### src/rtl/universal_shift_reg_n.sv
// universal_shift_reg_n
//   Parametrised universal shift register with hold, shift-right, shift-left,
//   parallel-load and rotate modes, serial cascade outputs and an autonomous
//   burst-shift engine (one START shifts the register CNT times).
//
//   Optional feature macro: USR_PARITY_EN (adds the PAR output, PAR = ^Q).
//
// Ports
//   CP     in   1      clock, rising edge
//   CR     in   1      asynchronous reset, active-high
//   S      in   2      mode: 00 hold, 01 shift right, 10 shift left, 11 load
//   SR     in   1      serial in, enters MSB on shift right
//   SL     in   1      serial in, enters LSB on shift left
//   ROT    in   1      1: rotate (wrapped bit replaces SR/SL)
//   D      in   WIDTH  parallel load data
//   START  in   1      burst request, sampled in IDLE only
//   CNT    in   CNT_W  burst shift count
//   Q      out  WIDTH  register contents
//   QR     out  1      serial out right (Q[0])
//   QL     out  1      serial out left (Q[WIDTH-1])
//   BUSY   out  1      burst in progress
//   PAR    out  1      even-parity of Q (USR_PARITY_EN only)
//   DONE   out  1      one-cycle burst-complete pulse
module universal_shift_reg_n #(
   parameter int unsigned WIDTH = 8,
   parameter int unsigned CNT_W = 4
) (
   input  logic             CP,
   input  logic             CR,
   input  logic [1:0]       S,
   input  logic             SR,
   input  logic             SL,
   input  logic             ROT,
   input  logic [WIDTH-1:0] D,
   input  logic             START,
   input  logic [CNT_W-1:0] CNT,
   output logic [WIDTH-1:0] Q,
   output logic             QR,
   output logic             QL,
   output logic             BUSY,
`ifdef USR_PARITY_EN
   output logic             PAR,
`endif
   output logic             DONE
);

   localparam logic [1:0] ModeHold  = 2'b00;
   localparam logic [1:0] ModeRight = 2'b01;
   localparam logic [1:0] ModeLeft  = 2'b10;
   localparam logic [1:0] ModeLoad  = 2'b11;

   typedef enum logic {StIdle, StRun} state_e;

   state_e             state_q, state_d;
   logic [WIDTH-1:0]   q_q, q_d;
   logic               dir_left_q, dir_left_d;
   logic               rot_q, rot_d;
   logic [CNT_W-1:0]   rem_q, rem_d;
   logic               done_q, done_d;

   // One shift step; with rot set the bit falling off one end re-enters the other.
   function automatic logic [WIDTH-1:0] shift_once(input logic [WIDTH-1:0] q,
                                                   input logic             left,
                                                   input logic             rot,
                                                   input logic             sr,
                                                   input logic             sl);
      logic [WIDTH-1:0] r;
      if (left) begin
         r = {q[WIDTH-2:0], (rot ? q[WIDTH-1] : sl)};
      end else begin
         r = {(rot ? q[0] : sr), q[WIDTH-1:1]};
      end
      return r;
   endfunction

   logic burst_req;
   assign burst_req = START && ((S == ModeRight) || (S == ModeLeft));

   always_comb begin
      state_d    = state_q;
      q_d        = q_q;
      dir_left_d = dir_left_q;
      rot_d      = rot_q;
      rem_d      = rem_q;
      done_d     = 1'b0;

      unique case (state_q)
         StIdle: begin
            if (burst_req) begin
               // The START edge only arms the engine; Q is untouched.
               if (CNT != '0) begin
                  state_d    = StRun;
                  dir_left_d = (S == ModeLeft);
                  rot_d      = ROT;
                  rem_d      = CNT;
               end else begin
                  done_d = 1'b1;
               end
            end else begin
               unique case (S)
                  ModeHold:  q_d = q_q;
                  ModeRight: q_d = shift_once(q_q, 1'b0, ROT, SR, SL);
                  ModeLeft:  q_d = shift_once(q_q, 1'b1, ROT, SR, SL);
                  ModeLoad:  q_d = D;
                  default:   q_d = q_q;
               endcase
            end
         end

         StRun: begin
            // Serial inputs stay live during a non-rotating burst.
            q_d   = shift_once(q_q, dir_left_q, rot_q, SR, SL);
            rem_d = rem_q - CNT_W'(1);
            if (rem_q == CNT_W'(1)) begin
               state_d = StIdle;
               done_d  = 1'b1;
            end
         end

         default: state_d = StIdle;
      endcase
   end

   always_ff @(posedge CP or posedge CR) begin
      if (CR) begin
         state_q    <= StIdle;
         q_q        <= '0;
         dir_left_q <= 1'b0;
         rot_q      <= 1'b0;
         rem_q      <= '0;
         done_q     <= 1'b0;
      end else begin
         state_q    <= state_d;
         q_q        <= q_d;
         dir_left_q <= dir_left_d;
         rot_q      <= rot_d;
         rem_q      <= rem_d;
         done_q     <= done_d;
      end
   end

   assign Q    = q_q;
   assign QR   = q_q[0];
   assign QL   = q_q[WIDTH-1];
   assign BUSY = (state_q == StRun);
   assign DONE = done_q;

`ifdef USR_PARITY_EN
   assign PAR = ^q_q;
`endif

endmodule
### config.mk
export PLATFORM = asap7
export DESIGN_NAME = universal_shift_reg_n
export DESIGN_NICKNAME = d
export VERILOG_FILES = /design/src/rtl/universal_shift_reg_n.sv
export SDC_FILE = /design/constraint.sdc
export NUM_CORES = 1
export LEC_CHECK = 0
export ABC_AREA = 1
export BUFFER_PORTS_ARGS = -buffer_cell BUFx2_ASAP7_75t_R
export CAP_MARGIN = 0
export CORE_MARGIN = 1
export CORE_UTILIZATION = 56
export CORNER = WC
export CTS_CLUSTER_SIZE = 16
export DETAILED_ROUTE_END_ITERATION = 8
export PLACE_DENSITY = 0.82
export SYNTH_ARGS = -nofsm -noshare
export SYNTH_HDL_FRONTEND = slang
export SYNTH_SLANG_ARGS = --single-unit
### constraint.sdc
# times in ps, capacitances in fF
create_clock -name CP -period 660 [get_ports CP]
set_clock_uncertainty 5 [all_clocks]
set_input_delay 132 -clock CP [delete_from_list [all_inputs] [get_ports CP]]
set_output_delay 132 -clock CP [all_outputs]
set_load 2 [all_outputs]
==> results.sh, run 1 <==
export IMPL_finalSetupViolCount=0
export IMPL_vias=1526
export IMPL_cts_setup_buffers=0
export IMPL_synth_avg_cell_area_um2=0.126
export IMPL_pwr_density_cell_nw_per_um2=7710
export IMPL_worstMarginPinSlew_ps=229
export IMPL_vias_per_cell=6.06
export IMPL_layout_nets=229
export IMPL_fp_dieH_um=8.09
export IMPL_clock_sinks=16
export IMPL_critical_path_top_delay_family="buffers and inverters"
export IMPL_die_x_um=8.09
export IMPL_drc=0
export IMPL_drt_iter0_drc=31
export IMPL_post_route_util_pct=68.7
export IMPL_hold_slack_ps=93.9
export IMPL_netlist_area_um2=20.8
export IMPL_detail_route_wl_per_cell_um=1.62
export IMPL_p_int_mw=0.101
export IMPL_synth_seq_cells=16
export IMPL_peakVddDrop_mv=2.22
export IMPL_slowest_delay_ps=107
export IMPL_mostFrequentLayoutCell="BUFx2"
export IMPL_die_area_um2=65.4
export IMPL_cts_made_buffers=3
export IMPL_drive_gt1_share_pct=30.3
export IMPL_maxSlewViolCount=0
export IMPL_yosys_warnings=1
export IMPL_overflow=0
export IMPL_crit_chain="INVx2, BUFx2"
export IMPL_cts_resized=0
export IMPL_rsz0062_at_grt="no"
export IMPL_period_needed_ps=438
export IMPL_worstSetupEndpointType="output pin"
export IMPL_combinationalPowerShare_pct=63.4
export IMPL_core_area_um2=35.9
export IMPL_fin_total_pwr_mw=0.190
export IMPL_cp_required_ps=523
export IMPL_track_usage_pct=8.10
export IMPL_p_switching_mw=0.0894
export IMPL_cts_hold_buf=0
export IMPL_grt_pass1_vias=1525
export IMPL_antenna_left=0
export IMPL_hold_violations=0
export IMPL_rows=22
export IMPL_critPathMaxFanout=15
export IMPL_critPathArrivalTime_ps=301
export IMPL_grt_pass1_wl_um=682
export IMPL_routed_wl_um=407
export IMPL_clockPowerShare_pct=7.9
export IMPL_first_pass_iters=2
export IMPL_slew_headroom_pct=28.3
export IMPL_grt_start_max_net_pins=19
export IMPL_htreeDepth=1
export IMPL_clock_fmax_mhz=2280
export IMPL_crit_type="reg -> out"
export IMPL_ys_seq_area_share_pct=29.2
export IMPL_finalCritPeriodShare_pct=66.4
export IMPL_clk_pin_slew_ps=47
export IMPL_initial_core_util_pct=57.8
export IMPL_p_leak_nw=205
export IMPL_numPortBuffers=31
export IMPL_setup_tns_ps=0
export IMPL_clockRootBuffer="BUFx2"
export IMPL_ios=32
export IMPL_cp_start_kind="flip-flop"
export IMPL_p_seq_share_pct=28.7
export IMPL_final_cell_mix="BUFx2, NAND2x1, OAI21x1, INVx1"
export IMPL_p_sw_share_pct=47.0
export IMPL_syn_inst=165
export IMPL_cts_tree="done"
export IMPL_place_congestion=0.480
export IMPL_area_growth_pct=18.8
export IMPL_yosysUniqueCellTypes=25
export IMPL_cp_num_buf_inv=2
export IMPL_clk_latency_ps=66
export IMPL_cts_buffer_depth=2
export IMPL_hpwl_um=328
export IMPL_status="completed"
export IMPL_hold_class="in -> reg"
export IMPL_maxCapViolations=0
export IMPL_slowest_stage="DFFASRHQNx1"
export IMPL_num_antenna_cells=0
==> final timing paths <==
kind,from,slack [ps],cells past startpoint,endpoint
min in group asynchronous,CR,111,2,rem_q[1]$_DFFE_PP0P_
hold reg to reg,rem_q[1]$_DFFE_PP0P_,101,1,rem_q[1]$_DFFE_PP0P_
max in group asynchronous,CR,489,2,Q[3]$_DFFE_PP0P_
setup / recovery,BUSY$_DFF_PP0_,222,2,BUSY
hold / removal,D[7],94,3,Q[7]$_DFFE_PP0P_
setup reg to reg,dir_left_q$_DFFE_PP0P_,276,5,Q[2]$_DFFE_PP0P_
==> routing by layer <==
metal | wire [um] | up-vias | track usage, %
M7 | 0 | - | 0
M2 | 156 | 819 | 18.4
M4 | 38 | 21 | 2.62
M5 | 21 | 0 | 3.28
M1 | - | 604 | -
M6 | 0 | 0 | 0
M3 | 191 | 82 | 15.4
==> cells in the mapped netlist (all sizes together) <==
library cell,count,share of area [%]
AND2,12,5.1
AND3,1,0.42
AO21,7,2.9
AO22,3,1.9
AOI21,9,5.1
AOI211,7,5.9
BUF,8,3.7
DFFASRHQN,16,29
INV,22,4.8
MAJ,1,0.63
NAND2,27,11
NAND3,2,1.5
NOR2,12,5.6
OA21,5,2.5
OAI21,24,13
OAI22,2,1.4
OR2,1,0.42
TIEHI,1,0.21
XNOR2,2,1.6
XOR2,3,2.3
==> stage by stage <==
| step | std cells | setup slack (ps) | cell area, um^2 |
|---|---|---|---|
| after floorplan | 180 | 269 | 21.4 |
| after global placement | 248 | 230 | 24.3 |
| after detailed placement | 248 | 219 | 24.3 |
| after CTS | 252 | 222 | 24.7 |
| after global routing | 252 | 210 | 24.7 |
| final | 252 | 222 | 24.7 |
==> cell type report <==
| class | instances | area (um^2) |
|---|---|---|
| multi-input combinational | 118 | 12.9 |
| fill | 189 | 11.3 |
| sequential | 16 | 6.07 |
| timing repair buffer | 32 | 2.33 |
| tap | 44 | 1.28 |
| inverter | 22 | 0.991 |
| tie | 16 | 0.700 |
| clock buffer | 4 | 0.394 |
==> worst min-delay path: cells and delay by family <==
kind / cells / cell delay, ps
buffers and inverters: 1 / 25
AOI/OAI and AO/OA: 2 / 38
==> power groups by stage <==
| stage | Sequential (mW) | Clock (mW) | Combinational, mW |
|---|---|---|---|
| floorplan | 0.0511 | 0 | 0.106 |
| global placement | 0.0551 | 0 | 0.119 |
| detailed placement | 0.0554 | 0 | 0.121 |
| CTS | 0.0547 | 0.0152 | 0.121 |
| global route | 0.0558 | 0.0159 | 0.127 |
| finish | 0.0547 | 0.0150 | 0.121 |
==> state kept, by name, summed over array words and instances (netlist names) <==
name	flops
rem_q	4
dir_left_q	1
BUSY	1
Q	8
DONE	1
rot_q	1
==> cell families (layout without fill, tap and decap cells) <==
| kind of cell | count (synthesis) | after routing | synth area share [%] |
|---|---|---|---|
| AO/OA/AOI/OAI | 57 | 57 | 33.1 |
| XOR/XNOR | 5 | 5 | 3.93 |
| adder cells (fa/ha/maj) | 1 | 1 | 0.632 |
| buffers and inverters | 30 | 58 | 8.43 |
| flip-flops | 16 | 16 | 29.2 |
| other | 1 | 16 | 0.211 |
| AND/OR/NAND/NOR | 55 | 55 | 24.4 |
No activity file was read; power rests on OpenSTA's default activity.
==> inputs of run 2 (changes only) <==
clock period = 435 ps   (was 660 ps; I/O delays follow)
==> results.sh, run 2 (same netlist as run 1, synthesis figures left out) <==
export IMPL_combinationalPowerShare_pct=64.5
export IMPL_worstMarginPinSlew_ps=231
export IMPL_overflow=0
export IMPL_worstSetupEndpointType="output pin"
export IMPL_crit_chain="INVx2, BUFx2"
export IMPL_cts_hold_buf=0
export IMPL_critical_path_top_delay_family="buffers and inverters"
export IMPL_area_growth_pct=19.2
export IMPL_wl_m2_um=143
export IMPL_slew_headroom_pct=27.9
export IMPL_layout_nets=230
export IMPL_core_area_um2=35.9
export IMPL_setup_tns_ps=0
export IMPL_grt_start_max_net_pins=19
export IMPL_drive_gt1_share_pct=30.6
export IMPL_maxSlewViolCount=0
export IMPL_numPortBuffers=31
export IMPL_clk_latency_ps=65
export IMPL_rr_worst_depth=5
export IMPL_hold_violations=0
export IMPL_cts_made_buffers=3
export IMPL_whs_endpoint="Q[3]$_DFFE_PP0P_"
export IMPL_final_cell_mix="BUFx2, NAND2x1, OAI21x1, INVx1"
export IMPL_period_needed_ps=392
export IMPL_cp_required_ps=343
export IMPL_largest_reg_flops=8
export IMPL_first_pass_iters=2
export IMPL_slowest_delay_ps=108
export IMPL_clk_pin_slew_ps=46
export IMPL_track_usage_pct=7.98
export IMPL_crit_type="reg -> out"
export IMPL_vias_per_cell=6.23
export IMPL_num_antenna_cells=0
export IMPL_fp_dieH_um=8.09
export IMPL_rrSetupSlack_ps=72
export IMPL_critPathMaxFanout=15
export IMPL_p_int_mw=0.153
export IMPL_clockPowerShare_pct=7.8
export IMPL_critPathArrivalTime_ps=300
export IMPL_place_congestion=0.481
export IMPL_min_from="D[3]"
export IMPL_cts_resized=0
export IMPL_routed_wl_um=394
export IMPL_mostFrequentLayoutCell="BUFx2"
export IMPL_peakVddDrop_mv=3.40
export IMPL_rsz0062_at_grt="no"
export IMPL_hold_depth=3
export IMPL_reg2reg_to="Q[0]$_DFFE_PP0P_"
export IMPL_maxCapViolations=0
export IMPL_status="completed"
export IMPL_pwr_density_cell_nw_per_um2=11700
export IMPL_drt_iter0_drc=4
export IMPL_vias=1575
export IMPL_slowest_stage="DFFASRHQNx1"
export IMPL_grt_pass1_wl_um=678
export IMPL_die_area_um2=65.4
export IMPL_htreeDepth=1
export IMPL_rows=22
export IMPL_cts_setup_buffers=0
export IMPL_fin_total_pwr_mw=0.289
export IMPL_p_switching_mw=0.135
export IMPL_finalCritPeriodShare_pct=90.2
export IMPL_dr_wl_m3_um=188
export IMPL_fillers=206
export IMPL_initial_core_util_pct=57.8
export IMPL_p_seq_share_pct=27.7
export IMPL_cp_start_kind="flip-flop"
export IMPL_drc=0
export IMPL_hold_class="in -> reg"
export IMPL_p_leak_nw=207
export IMPL_cts_tree="done"
export IMPL_finalSetupViolCount=0
export IMPL_clock_fmax_mhz=2550
export IMPL_detail_route_wl_per_cell_um=1.56
export IMPL_cts_buffer_depth=2
export IMPL_clock_sinks=16
export IMPL_ff_latch_area_um2=6.07
export IMPL_ios=32
export IMPL_p_sw_share_pct=46.9
export IMPL_multiInputGateArea_um2=12.9
export IMPL_reg2reg_from="BUSY$_DFF_PP0_"
export IMPL_antenna_left=0
export IMPL_grt_pass1_vias=1517
export IMPL_die_x_um=8.09
export IMPL_cp_num_buf_inv=2
export IMPL_hpwl_um=315
export IMPL_route_m4_wl_um=41
export IMPL_clockRootBuffer="BUFx2"
## run 2: power groups by stage
| stage | sequential [mW] | combinational [mW] | clock, mW |
|---|---|---|---|
| after floorplan | 0.0774 | 0.162 | 0 |
| after global placement | 0.0805 | 0.184 | 0 |
| after detailed placement | 0.0811 | 0.186 | 0 |
| after CTS | 0.0800 | 0.187 | 0.0229 |
| after global routing | 0.0814 | 0.196 | 0.0240 |
| final | 0.0799 | 0.186 | 0.0225 |
## run 2: metal layers
metal / global-route usage (%) / vias up / share of wire, %
M1: - / 607 / -
M5: 3.21 / 0 / 5.1
M6: 0 / 0 / 0
M4: 2.62 / 20 / 10
M3: 15.4 / 102 / 48
M2: 17.9 / 846 / 36
M7: 0 / - / 0
## run 2: worst reg2reg max path: stages, from the launching register on
cell and delay [ps]:
DFFASRHQNx1 108, INVx2 69, NOR2x2 73, INVx2 38, NAND2x1 20, OAI21x1 19
## run 2: worst max path at each step
stage / startpoint / to / slack (ps) / depth (start not counted)
4_1_cts: BUSY$_DFF_PP0_ / BUSY / 41 / 2
3_5_place_dp: S[0] / rem_q[3]$_DFFE_PP0P_ / 42 / 6
6_report: BUSY$_DFF_PP0_ / BUSY / 43 / 2
2_1_floorplan: S[0] / rem_q[0]$_DFFE_PP0P_ / 89 / 6
5_1_grt: BUSY$_DFF_PP0_ / BUSY / 32 / 2
3_3_place_gp: S[0] / rem_q[2]$_DFFE_PP0P_ / 48 / 6
## run 2: metrics by stage
| stage | worst slack (ps) | util (%) | cells | cell area (um^2) | hold WS (ps) |
|---|---|---|---|---|---|
| final | 42.6 | 68.9 | 253 | 24.7 | 51.1 |
| after global routing | 31.8 | 68.9 | 253 | 24.7 | 49.8 |
| after CTS | 41.4 | 68.9 | 253 | 24.7 | 50.0 |
| after detailed placement | 42.4 | 67.8 | 249 | 24.3 | 102 |
| after global placement | 48.4 | 67.8 | 249 | 24.3 | 99.5 |
| after floorplan | 88.8 | - | 180 | 21.4 | 95.1 |
## run 2: final cells by class
| type | count | area share [%] |
|---|---|---|
| clock buffers | 4 | 1.59 |
| inverters | 22 | 4.01 |
| multi-input cells | 118 | 52.2 |
| flip-flops and latches | 16 | 24.5 |
| well taps | 44 | 5.19 |
| tie cells | 16 | 2.83 |
| repair buffers | 33 | 9.72 |
